<file path="src/rtl/rv32_branch_ctrl_pkg.sv">
// Shared core types for the rv32 branch resolution path.
package rv32_branch_ctrl_pkg;

    typedef logic [31:0] rv32_word;

    typedef enum logic [2:0] {
        OP_BEQ  = 3'd0,
        OP_BNE  = 3'd1,
        OP_BLT  = 3'd2,
        OP_BGE  = 3'd3,
        OP_BLTU = 3'd4,
        OP_BGEU = 3'd5,
        OP_J    = 3'd6
    } branch_op_t;

    typedef enum logic [1:0] {
        IDLE     = 2'd0,
        REDIRECT = 2'd1,
        DRAIN    = 2'd2
    } bctrl_state_t;

    localparam logic [1:0] BHT_INIT = 2'b01;
    localparam rv32_word   PC_STEP  = 32'd4;

    // 2-bit saturating counter step
    function automatic logic [1:0] sat_update(input logic [1:0] ctr, input logic taken);
        if (taken)
            return (ctr == 2'b11) ? ctr : ctr + 2'b01;
        else
            return (ctr == 2'b00) ? ctr : ctr - 2'b01;
    endfunction

endpackage

</file>
<file path="src/rtl/rv32_branch_ctrl_bht.sv">
// Branch history table: 2-bit saturating counters, combinational read,
// read-before-write on a same-cycle update of the queried entry.
module rv32_bht
    import rv32_branch_ctrl_pkg::*;
#(
    parameter int unsigned ENTRIES = 64,
    parameter int unsigned IDX_W   = $clog2(ENTRIES)
) (
    input  logic             clk,
    input  logic             rstn,
    input  logic [IDX_W-1:0] rd_idx,
    output logic             rd_taken,
    input  logic             upd_en,
    input  logic [IDX_W-1:0] upd_idx,
    input  logic             upd_taken
);

    logic [1:0] ctr_q [ENTRIES];

    always_ff @(posedge clk or negedge rstn) begin
        if (!rstn) begin
            for (int unsigned i = 0; i < ENTRIES; i++)
                ctr_q[i] <= BHT_INIT;
        end else if (upd_en) begin
            ctr_q[upd_idx] <= sat_update(ctr_q[upd_idx], upd_taken);
        end
    end

    assign rd_taken = ctr_q[rd_idx][1];

endmodule

</file>
<file path="src/rtl/rv32_branch_ctrl.sv">
// Branch resolution controller: mispredict redirect/flush sequencing plus counters.
// Define RV_BRANCH_PRED_EN to include the BHT direction predictor; otherwise static not-taken.
module rv32_branch_ctrl
    import rv32_branch_ctrl_pkg::*;
#(
    parameter int unsigned BHT_ENTRIES  = 64,
    parameter int unsigned FLUSH_CYCLES = 2
) (
    input  logic       clk,
    input  logic       rstn,
    input  logic       ex_valid,
    input  rv32_word   ex_pc,
    input  branch_op_t ex_branch_op,
    input  logic       ex_taken,
    input  rv32_word   ex_target,
    input  logic       ex_pred_taken,
    input  rv32_word   pred_pc,
    output logic       pred_taken,
    output logic       redirect_valid,
    output rv32_word   redirect_pc,
    input  logic       redirect_ready,
    output logic       flush_o,
    output rv32_word   br_count,
    output rv32_word   mispred_count
);

    localparam int unsigned IDX_W = $clog2(BHT_ENTRIES);
    localparam int unsigned CNT_W = $clog2(FLUSH_CYCLES + 1);

    bctrl_state_t     state_q;
    logic [CNT_W-1:0] cnt_q;
    logic             resolve;
    logic             taken_eff;
    logic             mispredict;
    rv32_word         correct_pc;

    always_comb begin
        resolve    = ex_valid && (state_q == IDLE);
        taken_eff  = ex_taken || (ex_branch_op == OP_J);
        mispredict = resolve && (taken_eff != ex_pred_taken);
        correct_pc = taken_eff ? ex_target : ex_pc + PC_STEP;
    end

    // DRAIN holds for FLUSH_CYCLES-1 cycles after the handshake cycle
    always_ff @(posedge clk or negedge rstn) begin
        if (!rstn) begin
            state_q     <= IDLE;
            cnt_q       <= '0;
            redirect_pc <= '0;
        end else begin
            case (state_q)
                IDLE: begin
                    if (mispredict) begin
                        state_q     <= REDIRECT;
                        redirect_pc <= correct_pc;
                    end
                end
                REDIRECT: begin
                    if (redirect_ready) begin
                        if (FLUSH_CYCLES == 1) begin
                            state_q <= IDLE;
                        end else begin
                            state_q <= DRAIN;
                            cnt_q   <= CNT_W'(FLUSH_CYCLES - 1);
                        end
                    end
                end
                DRAIN: begin
                    cnt_q <= cnt_q - CNT_W'(1);
                    if (cnt_q == CNT_W'(1))
                        state_q <= IDLE;
                end
                default: state_q <= IDLE;
            endcase
        end
    end

    assign redirect_valid = (state_q == REDIRECT);
    assign flush_o        = (state_q != IDLE);

    always_ff @(posedge clk or negedge rstn) begin
        if (!rstn) begin
            br_count      <= '0;
            mispred_count <= '0;
        end else begin
            if (resolve)
                br_count <= br_count + 32'd1;
            if (mispredict)
                mispred_count <= mispred_count + 32'd1;
        end
    end

`ifdef RV_BRANCH_PRED_EN
    logic bht_upd;
    logic unused_pc_bits;

    assign bht_upd        = resolve && (ex_branch_op != OP_J);
    assign unused_pc_bits = ^{pred_pc[31:IDX_W+2], pred_pc[1:0]};

    rv32_bht #(
        .ENTRIES (BHT_ENTRIES),
        .IDX_W   (IDX_W)
    ) u_bht (
        .clk       (clk),
        .rstn      (rstn),
        .rd_idx    (pred_pc[IDX_W+1:2]),
        .rd_taken  (pred_taken),
        .upd_en    (bht_upd),
        .upd_idx   (ex_pc[IDX_W+1:2]),
        .upd_taken (taken_eff)
    );
`else
    logic unused_pred_pc;

    assign unused_pred_pc = ^pred_pc;
    assign pred_taken     = 1'b0;
`endif

endmodule
</file>
<file path="config.mk">
export PLATFORM = asap7
export DESIGN_NAME = rv32_branch_ctrl
export DESIGN_NICKNAME = d
export VERILOG_FILES = /design/src/rtl/rv32_branch_ctrl_pkg.sv /design/src/rtl/rv32_branch_ctrl_bht.sv /design/src/rtl/rv32_branch_ctrl.sv
export SDC_FILE = /design/constraint.sdc
export NUM_CORES = 1
export LEC_CHECK = 0
export ABC_AREA = 1
export BUFFER_PORTS_ARGS = -buffer_cell BUFx2_ASAP7_75t_R
export CORE_UTILIZATION = 55
export CORNER = BC
export DETAILED_ROUTE_END_ITERATION = 16
export PLACE_DENSITY = 0.89
export SYNTH_ARGS = -nofsm -noshare
export SYNTH_HDL_FRONTEND = slang
export SYNTH_SLANG_ARGS = --single-unit
</file>
<file path="constraint.sdc">
# times in ps, capacitances in fF
create_clock -name clk -period 260 [get_ports clk]
set_input_delay 52 -clock clk [delete_from_list [all_inputs] [get_ports clk]]
set_output_delay 52 -clock clk [all_outputs]
set_load 5 [all_outputs]
</file>
; ---- After elaboration in Yosys (flattened, before gate mapping)
; Cells that the tools add are included.
[totals]
ff_bits = 100
inputBits = 105
out_inout_bits = 99
word_cells = 33
[op_classes]
add_sub_neg = 4
eq_ne = 8
muxes = 7
n_reduce_logical = 9
[op_table]
columns = cell, count
row1 = "32-bit by 1-bit adder with 32-bit output, second input constant", 2
row2 = "32-bit by 3-bit adder with 32-bit output, second input constant", 1
row3 = 32-bit 2-to-1 mux, 1
row4 = 2-bit 2-to-1 mux, 4
row5 = 2-bit one-hot mux with 3 select lines, 1
row6 = "2-bit by 1-bit == test with 1-bit output, second input constant", 2
row7 = "2-bit inequality test, second input constant", 2
row8 = 2-bit one-hot mux with 2 select lines, 1
row9 = 2-bit AND reduction, 2
row10 = 2-bit nonzero test, 2
row11 = "3-bit == test, second input constant", 1
row12 = 3-bit AND reduction, 1
row13 = "2-bit == test, second input constant", 1
row14 = 1-bit logical AND, 2
row15 = 2-bit logical NOT, 1
row16 = "2-bit by 1-bit inequality test with 1-bit output, second input constant", 1
row17 = "2-bit by 1-bit subtractor with 2-bit output, second input constant", 1
row18 = 1-bit logical OR, 1
row19 = 1-bit inequality test, 1

; ---- Depth between registers and ports, before layout
; Gate-level depths: netlist of the first run.
[depth]
ltp_word = 6
mapped_depth = 10
mapped_depth_nobuf = 9

; ---- Worst setup path before layout of the first run
; OpenSTA, ideal clock, no wires.
[synth_path]
path_kind = register -> register
start = register br_count[2]
end = register br_count[20]
setup_ps = 14.7
arrival_time_ps = 199.0
required_ps = 245.3
slack_ps = 46.3
stages_incl_launch_ff = 9
n_path_buf = 0
synth_period_minus_slack_ps = 213.7
path_cell_list = DFFASRHQNx1 > INVx1 > NAND2x1 > NOR2x2 > NAND2x2 > NOR2x1 > NAND2x1 > NOR2x1 > XOR2x2
[synth_between]
elab_chain_cells = 1
[synth_lines]
columns = element, line_no
row1 = start: declaration, rv32_branch_ctrl.sv:23  ; output rv32_word br_count,
row2 = start signal: assignment, rv32_branch_ctrl.sv:87  ; br_count <= br_count + 32'd1;
row3 = 32-bit by 1-bit adder with 32-bit output, rv32_branch_ctrl.sv:87
; Every way passes these cells.
; A chain may end at the register's enable or synchronous reset.

; ---- Worst setup path in the final report of the first run
[layout_path]
start = register br_count[1]
end = register br_count[20]
; The elaborated chain is that of the path after synthesis.

==> key figures, run 1 <==
Placement
  – Port bufs: between 150 and 200
  – Inst Count DP: 1235
  – Gpl congestion: 0.599
  – Detailed Place HPWL: between 1500 and 2000 um

Setup path
  – Family with the most delay on the worst path: simple AND/OR/NAND/NOR gates
  – Slowest cell on the critical path: DFFASRHQNx1
  – Cell repeated most along the worst path: NOR2x1
  – Crit path required time: a little under 300 ps
  – Worst Path Max Fanout: 7
  – Worst path cell trace: NOR2x1 -> NAND2x1 -> NOR2x2 -> NAND2x2 -> NOR2x1 -> NAND2x1 -> NOR2x1 -> XOR2x2
  – Critical path type: register to register
  – Crit path buffers/inverters: 0
  – Worst Path Arrival: around 270 ps
  – Startpoint types: register
  – Crit path capture type: register
  – Max stage delay on crit path: around 52 ps

Power
  – Psw: ~1100 uW
  – Comb pwr share: 50.6%
  – Switching Share: a little under half
  – Worst IR drop on VDD: between 5 and 6 mV
  – Power share of the clock group: between 10% and 20%
  – Leak: 0.0678 uW
  – Seq pwr share: about a third
  – Power Density: around 18000 nW/um^2
  – Internal: between 1000 and 1500 uW

Synthesis
  – Post-synthesis adder-cell area fraction: 0%
  – Syn Area/Cell: 0.126 sq um
  – Post-synthesis compound-gate area fraction: 14.6%
  – Post-Syn Area: approximately 110 sq um
  – Simple-gate portion of the synthesized area: between 30% and 40%
  – Synth async-reset ratio: between 90% and 100%
  – Sequential share of the synthesized area: about a third
  – Synthesis-stage register bit count: 100
  – Library cells used by synthesis: 29
  – Syn. warnings: 1
  – Post-synthesis cell count: between 800 and 900
  – Top FF cell, synth: DFFASRHQNx1
  – Main combinational cell family by area after synthesis: simple AND/OR/NAND/NOR gates
  – XOR/XNOR Fraction of Synth Area: under 10%

Detailed routing
  – Drt wl/cell: roughly 1.8 um
  – Routed vias: ~8000
  – Antenna viol nets, final: 0
  – DRT Pass-1 Iters: 4
  – DRC errors left: 0
  – Final wirelength: 2280 um
  – DR iter-0 viols: around 160
  – DR vias/cell: about 6.4

Cells and area
  – Post-Layout Cell Count: roughly 1300
  – Share of cells above drive strength 1: approximately a quarter
  – # diodes: 0
  – Filler cells: 1069
  – Final Net Count: around 1200
  – Syn-to-layout area delta: 19.6%

Die
  – Die height: around 16 um
  – Die ar.: 260 sq um
  – Chip Width: 16.1 um
  – Initial Util: between 50% and 60%
  – Placeable Area: just under 200 sq um
  – IO Count: a little over 200
  – Cell Rows: 52

GRT
  – Gr usage total: 10.7%
  – Largest net degree at the start of global routing: around 60
  – First-pass GRT wire length: about 3600 um
  – Global route overflow: 0
  – Vias in the first global route: 7677

Timing
  – Final setup fails: 0
  – Minimum clock period: approximately 230 ps
  – FMAX: approximately 4.3 GHz
  – Hold Violations, Final: 0
  – Worst-Margin Slew: between 100 and 150 ps
  – Slew Limit Fails: 0
  – Unrepaired setup endpoints after global routing: false
  – Setup tns final: 0 ps
  – Final period util: roughly 89%
  – Setup Skew: approximately 4.2 ps
  – Max-slew headroom: between 60 and 70%

CTS
  – Bufs on Longest Clock Path: 2
  – Clock-pin slew on the worst setup and hold paths: 25 ps
  – Clk root buf: BUFx4
  – H-tree depth: 3
  – Hold_buf cts: 0
  – Setup Buffers After CTS: 0
  – Total CTS buffers: 9
  – CTS tree: built
  – Clk sinks: 100
  – Quantity of gates resized following cts: 0
  – Worst-skew pair later-pin latency: around 51 ps

Flow run
  – Max_cap viols: 0

Run status
  – Status: finished, final reports clean

Min path
  – Hold WC Path Type: input port to register
synthesized netlist by cell type (3+ instances only):
| library cell | number | area, sq um |
|---|---|---|
| NAND2x1 | 162 | 14.2 |
| NOR2x1 | 151 | 13.2 |
| INVx1 | 134 | 5.86 |
| DFFASRHQNx1 | 100 | 37.9 |
| XOR2x2 | 53 | 8.50 |
| OAI21x1 | 49 | 5.72 |
| AO21x1 | 39 | 3.41 |
| AOI21x1 | 37 | 4.32 |
| NAND3x1 | 26 | 4.17 |
| AND2x2 | 24 | 2.10 |
| AND3x1 | 16 | 1.40 |
| BUFx2 | 16 | 1.17 |
| NOR3x1 | 14 | 2.25 |
| AOI22x1 | 8 | 1.17 |
| OA21x2 | 8 | 0.816 |
| OR2x2 | 5 | 0.437 |
| AND4x1 | 4 | 0.408 |
| OAI22x1 | 4 | 0.583 |
| BUFx4f | 3 | 0.350 |
stage by stage:
| stage | util, % | power, uW | cell area (sq um) | hold slack (ps) | worst slack, ps |
|---|---|---|---|---|---|
| after floorplan | - | 1780 | 114 | 35.1 | 46.3 |
| after global placement | 65.3 | 2070 | 129 | 39.2 | 18.7 |
| after detailed placement | 65.3 | 2080 | 129 | 39.4 | 18.6 |
| after CTS | 66.3 | 2420 | 131 | 10.8 | 28.7 |
| after global routing | 66.3 | 2490 | 131 | 9.61 | 19.1 |
| final | 66.3 | 2410 | 131 | 12.2 | 28.5 |
area by class of cell:
class | instances | area (sq um) | area share (%)
Tie cell | 101 | 4.42 | 3.37
Sequential cell | 100 | 37.9 | 28.9
Clock inverter | 6 | 0.773 | 0.589
Tap cell | 104 | 3.03 | 2.31
Inverter | 135 | 5.92 | 4.51
Multi-Input combinational cell | 609 | 63.8 | 48.7
Timing Repair Buffer | 186 | 14.1 | 10.7
Clock buffer | 10 | 1.15 | 0.878
state kept, by name, summed over array words and instances, names as in the netlist:
signal	cells
mispred_count	32
state_q	2
cnt_q	2
redirect_pc	32
br_count	32
cells in the final DEF, fill, tap and decap left out, drive strengths merged, types with 2 or more instances in the layout:
cell type,Yosys,routed
BUF,23,196
NAND2,164,164
NOR2,153,153
INV,135,140
DFFASRHQN,100,100
TIEHI,1,100
XOR2,53,53
OAI21,49,49
AO21,39,39
AOI21,37,37
NAND3,26,26
AND2,24,24
AND3,16,16
NOR3,14,14
OA21,8,8
AOI22,8,8
OR2,5,5
AND4,4,4
OAI22,4,4
OR4,2,2
OR3,2,2
worst paths after layout:
check                                           startpoint                       endpoint  slack, ps  depth (start not counted)
worst max-delay path               br_count[1]$_DFFE_PN0P_       br_count[20]$_DFFE_PN0P_         29                          8
worst min-delay path                         ex_target[25]    redirect_pc[25]$_DFFE_PN0P_         12                          3
worst max register to register     br_count[1]$_DFFE_PN0P_       br_count[20]$_DFFE_PN0P_         29                          8
worst min register to register  redirect_pc[7]$_DFFE_PN0P_     redirect_pc[7]$_DFFE_PN0P_         40                          1
max in group asynchronous                             rstn    redirect_pc[10]$_DFFE_PN0P_        207                          2
min in group asynchronous                             rstn  mispred_count[13]$_DFFE_PN0P_         16                          2
per-layer routing:
layer	vias up	global-route usage, %	wire length [um]
M6	0	0	0
M5	0	2.70	79
M2	4265	22.8	786
M7	-	0	0
M1	3122	-	-
M3	477	22.6	1140
M4	91	4.11	271
worst min-delay path, stage by stage:
cell     delay [ps]
BUFx2            11
OAI21x1           9
OAI21x1           6
logic make-up (layout without fill, tap and decap cells):
group	Yosys count	after routing
and+or+nand+nor	410	410
other	2	101
DFF	100	100
xor gates and xnor gates	54	54
buffers and inverters	158	337
AOI/OAI and AO/OA	145	145
power by group through the flow:
stage	Sequential, uW	Combinational (uW)	Clock (uW)
2_1_floorplan	837	943	0
3_3_place_gp	858	1210	0
3_5_place_dp	862	1220	0
4_1_cts	847	1230	348
5_1_grt	857	1270	366
6_report	847	1220	343
Note: power is estimated with default switching activity, not from simulation.
==> run 2: changes to the inputs <==
- CTS_BUF_LIST: not set -> BUFx8_ASAP7_75t_R
- PLACE_DENSITY: 0.89 -> 0.93
==> key figures, run 2 (same netlist as run 1, synthesis figures left out) <==
Setup path
  – Worst-case reg-to-reg path depth: 8
  – Cell repeated most along the worst path: NOR2x1
  – Family with the most delay on the worst path: simple AND/OR/NAND/NOR gates
  – Crit path required time: between 200 and 300 ps
  – Worst path cell trace: NOR2x1 -> NAND2x1 -> NOR2x2 -> NAND2x2 -> NOR2x1 -> NAND2x1 -> NOR2x1 -> XOR2x2
  – Origin of the critical flop-to-flop path: br_count[1]$_DFFE_PN0P_
  – Crit path capture type: register
  – Worst Path Arrival: 256 ps
  – Startpoint types: register
  – Worst Path Max Fanout: 7
  – R2R Path End: br_count[20]$_DFFE_PN0P_
  – Crit path buffers/inverters: 0
  – Worst reg2reg setup slack: around 35 ps
  – Slowest cell on the critical path: DFFASRHQNx1
  – Critical path type: register to register
  – Max stage delay on crit path: around 50 ps

Min path
  – Hold WC Path Type: input port to async pin

Power
  – Switching Share: 45.5%
  – Seq pwr share: ~35%
  – Power share of the clock group: 16.0%
  – Comb pwr share: between 40% and 50%
  – Internal: between 1000 and 1500 uW
  – Leak: 0.0682 uW
  – Psw: about 1100 uW
  – Worst IR drop on VDD: 6.47 mV
  – Pwr Total: 2470 uW
  – Power Density: 18800 nW/um^2

CTS
  – Setup Buffers After CTS: 0
  – H-tree depth: 3
  – Clk sinks: 100
  – Hold_buf cts: 0
  – Total CTS buffers: 9
  – CTS tree: built
  – Clk root buf: BUFx8
  – Worst-skew pair later-pin latency: between 40 and 50 ps
  – Quantity of gates resized following cts: 0
  – Clock-pin slew on the worst setup and hold paths: approximately 15 ps
  – Bufs on Longest Clock Path: 2

Run status
  – Status: finished, final reports clean

GRT
  – Global route overflow: 0
  – Gr usage total: approximately 11%
  – First-pass GRT wire length: approximately 3700 um
  – Largest net degree at the start of global routing: 40
  – Vias in the first global route: 7689

Cells and area
  – Final Net Count: around 1200
  – Most common library cell in the layout ignoring fill and taps: BUFx2
  – # diodes: 0
  – Share of cells above drive strength 1: around a quarter
  – Post-layout util: 66.5%
  – Post-Layout Cell Count: between 1000 and 1500
  – Syn-to-layout area delta: 19.9%
  – Most frequent cells in the layout: 170 x BUFx2, 161 x NAND2x1, 151 x NOR2x1
  – Biggest registers after layout: br_count x32, mispred_count x32, redirect_pc x32

Detailed routing
  – DRC errors left: 0
  – Antenna viol nets, final: 0
  – Final wirelength: ~2300 um
  – Drt wl/cell: approximately 1.8 um
  – DRT Pass-1 Iters: 4
  – Routed vias: 8037
  – DR vias/cell: about 6.4
  – DR iter-0 viols: between 100 and 150

Timing
  – Final period util: between 80% and 90%
  – Minimum clock period: approximately 220 ps
  – Max-slew headroom: between 60% and 70%
  – Unrepaired setup endpoints after global routing: false
  – Final setup fails: 0
  – FMAX: 4.45 GHz
  – Setup tns final: 0 ps
  – Worst-Margin Slew: roughly 100 ps
  – Setup Skew: 2.91 ps
  – Slew Limit Fails: 0
  – Hold Violations, Final: 0

Placement
  – Inst Count DP: approximately 1200
  – Port bufs: 170
  – Detailed Place HPWL: roughly 1900 um
  – Gpl congestion: ~0.6

Die
  – Die ar.: roughly 260 sq um
  – Cell Rows: 52
  – Die height: ~16 um
  – Placeable Area: a little under 200 sq um
  – Initial Util: a little under three fifths
  – Chip Width: about 16 um
  – IO Count: between 200 and 250

Flow run
  – Max_cap viols: 0
run 2: routing by layer:
layer | global-route usage, % | routed length [um] | vias up
M1 | - | - | 3120
M2 | 23.6 | 766 | 4255
M3 | 22.4 | 1160 | 557
M4 | 3.92 | 294 | 105
M5 | 3.18 | 94 | 0
M6 | 0 | 0 | 0
M7 | 0 | 0 | -
run 2: worst max path at each step:
stage | startpoint | to | slack (ps) | depth (start not counted)
2_1_floorplan | br_count[2]$_DFFE_PN0P_ | br_count[20]$_DFFE_PN0P_ | 46 | 8
3_3_place_gp | ex_branch_op[0] | mispred_count[3]$_DFFE_PN0P_ | 22 | 9
3_5_place_dp | ex_branch_op[0] | mispred_count[18]$_DFFE_PN0P_ | 21 | 9
4_1_cts | br_count[1]$_DFFE_PN0P_ | br_count[20]$_DFFE_PN0P_ | 35 | 8
5_1_grt | br_count[1]$_DFFE_PN0P_ | br_count[20]$_DFFE_PN0P_ | 25 | 8
6_report | br_count[1]$_DFFE_PN0P_ | br_count[20]$_DFFE_PN0P_ | 35 | 8
run 2: per-stage QoR:
step | hold WS (ps) | setup slack (ps) | instance area (sq um)
detailed placement | 39.3 | 20.8 | 129
CTS | 20.5 | 34.7 | 131
global route | 19.2 | 24.8 | 131
global placement | 39.2 | 22.2 | 129
finish | 21.0 | 35.1 | 131
floorplan | 35.1 | 46.3 | 114
run 2: area by class of cell:
type,instances,area [sq um]
flip-flops and latches,100,37.9
multi-input cells,609,63.8
inverters,135,5.92
clock buffers,9,1.57
repair buffers,185,14.0
well taps,104,3.03
clock inverters,7,0.816
tie cells,101,4.42
fillers,1026,66.4
run 2: power groups by stage:
stage               combinational, uW  clock [uW]  sequential [uW]
floorplan                         943           0              837
global placement                 1210           0              860
detailed placement               1220           0              864
CTS                              1220         398              852
global route                     1270         413              861
finish                           1220         395              852
==> run 3: changes to the inputs <==
- CORE_UTILIZATION: 55 -> 45
- PLACE_DENSITY: 0.93 -> 0.81
==> key figures, run 3 (same netlist as run 1, synthesis figures left out) <==
Run status
  – Status: finished, final reports clean

Cells and area
  – Final Net Count: roughly 1200
  – Biggest registers after layout: br_count x32, mispred_count x32, redirect_pc x32
  – Share of cells above drive strength 1: 25.9%
  – Syn-to-layout area delta: 20.2%
  – Most common library cell in the layout ignoring fill and taps: BUFx2
  – Most frequent cells in the layout: 170 x BUFx2, 161 x NAND2x1, 151 x NOR2x1
  – # diodes: 0
  – Post-layout util: approximately 55%

Setup path
  – Worst Path Max Fanout: 7
  – Critical path type: register to register
  – Worst-case reg-to-reg path depth: 8
  – R2R Path End: br_count[20]$_DFFE_PN0P_
  – Worst Setup SP: br_count[1]$_DFFE_PN0P_
  – Crit path capture type: register
  – Crit path required time: roughly 290 ps
  – Startpoint types: register
  – Slowest cell on the critical path: DFFASRHQNx1
  – Worst path cell trace: NOR2x1 -> NAND2x1 -> NOR2x2 -> NAND2x2 -> NOR2x1 -> NAND2x1 -> NOR2x1 -> XOR2x2
  – Worst Path Arrival: ~260 ps
  – Worst setup path end: br_count[20]$_DFFE_PN0P_
  – Max stage delay on crit path: 50 ps
  – Cell repeated most along the worst path: NOR2x1
  – Worst reg2reg setup slack: 32 ps
  – Origin of the critical flop-to-flop path: br_count[1]$_DFFE_PN0P_

Detailed routing
  – M2 Wirelength: roughly 860 um
  – DR iter-0 viols: between 100 and 150
  – DRT Pass-1 Iters: 3
  – Drt wl/cell: 1.85 um
  – Routed vias: around 8000
  – DRC errors left: 0
  – DR vias/cell: approximately 6.3
  – WL M3: 1120 um
  – M4 routed WL: approximately 270 um
  – DR top layer: M5
  – Antenna viol nets, final: 0
  – Final wirelength: 2330 um

Flow run
  – Max_cap viols: 0

CTS
  – Clock-pin slew on the worst setup and hold paths: roughly 19 ps
  – Bufs on Longest Clock Path: 2
  – CTS tree: built
  – Total CTS buffers: 9
  – Setup Buffers After CTS: 0
  – Worst-skew pair later-pin latency: 44 ps
  – Quantity of gates resized following cts: 0
  – Hold_buf cts: 0
  – Clk sinks: 100
  – Clk root buf: BUFx8
  – H-tree depth: 3

Timing
  – Setup Skew: about 4.5 ps
  – Worst-Margin Slew: 105 ps
  – Unrepaired setup endpoints after global routing: false
  – Max-slew headroom: roughly 67%
  – FMAX: around 4.4 GHz
  – Final setup fails: 0
  – Hold Violations, Final: 0
  – Final period util: 87.8%
  – Setup tns final: 0 ps
  – Slew Limit Fails: 0
  – Minimum clock period: around 230 ps

Die
  – Die height: around 18 um
  – Placeable Area: ~240 sq um
  – Cell Rows: 57
  – Initial Util: between 40% and 50%
  – Die ar.: between 300 and 400 sq um
  – Chip Width: between 15 and 20 um
  – IO Count: 204

Power
  – Psw: 1110 uW
  – Worst IR drop on VDD: ~7.7 mV
  – Power share of the clock group: about 16%
  – Comb pwr share: around 50%
  – Switching Share: 45.3%
  – Seq pwr share: 34.5%
  – Power Density: ~19000 nW/um^2
  – Internal: roughly 1300 uW
  – Pwr Total: 2460 uW
  – Leak: about 0.07 uW

GRT
  – Largest net degree at the start of global routing: 47
  – First-pass GRT wire length: 3680 um
  – Gr usage total: 9.31%
  – Global route overflow: 0
  – Vias in the first global route: ~7600

Placement
  – Gpl congestion: 0.553
  – Port bufs: 170
  – Detailed Place HPWL: approximately 1900 um

Min path
  – Hold path depth: 3
  – Hold WC Path Type: input port to register
==> run 3: changes by cell type in the layout (fill, tap and decap cells not counted) <==
cell / delta
BUFx3: -3
CKINVDCx5p33: +1
BUFx6f: +3
INVx4: -1
INVx2: +2
CKINVDCx6p67: -1
INVx5: -1
==> run 3: worst min-delay path by stage <==
stage                                        to                        from  slack (ps)
detailed placement   redirect_pc[9]$_DFFE_PN0P_  redirect_pc[9]$_DFFE_PN0P_          39
finish              redirect_pc[17]$_DFFE_PN0P_               ex_target[17]          19
global placement     redirect_pc[8]$_DFFE_PN0P_  redirect_pc[8]$_DFFE_PN0P_          39
floorplan               br_count[0]$_DFFE_PN0P_                        rstn          35
CTS                 redirect_pc[17]$_DFFE_PN0P_               ex_target[17]          19
global route        redirect_pc[18]$_DFFE_PN0P_               ex_target[18]          19
==> run 3: routing by layer <==
layer,global-route usage (%),vias to the layer above
M4,3.90,91
M2,21.0,4319
M1,-,3120
M3,18.7,467
M7,0,-
M6,0,0
M5,2.08,0
==> run 3: area by class of cell <==
class	instances	area, sq um
flip-flops and latches	100	37.9
repair buffers	185	14.2
tie cells	101	4.42
fillers	1264	107
clock buffers	9	1.57
inverters	135	5.92
multi-input cells	609	63.8
clock inverters	7	0.714
well taps	114	3.32
==> run 3: worst max-delay path, delay by kind of cell (launching register included) <==
kind,cells,cell delay (ps)
simple gates,7,137
flops,1,50
xor+xnor,1,24
==> run 3: power groups by stage <==
stage	Combinational (uW)	Clock (uW)	Sequential (uW)
2_1_floorplan	943	0	837
3_3_place_gp	1220	0	858
3_5_place_dp	1230	0	860
4_1_cts	1230	389	849
5_1_grt	1280	405	859
6_report	1220	386	847
==> run 3: through the flow <==
stage                     setup WS [ps]  cells  hold WS [ps]  cell area [sq um]
after floorplan                    46.3    968          35.1                114
after global placement             22.0   1244          39.1                130
after detailed placement           21.2   1244          39.1                130
after CTS                          32.3   1260          19.1                132
after global routing               22.3   1260          18.6                132
final                              31.7   1260          19.0                132
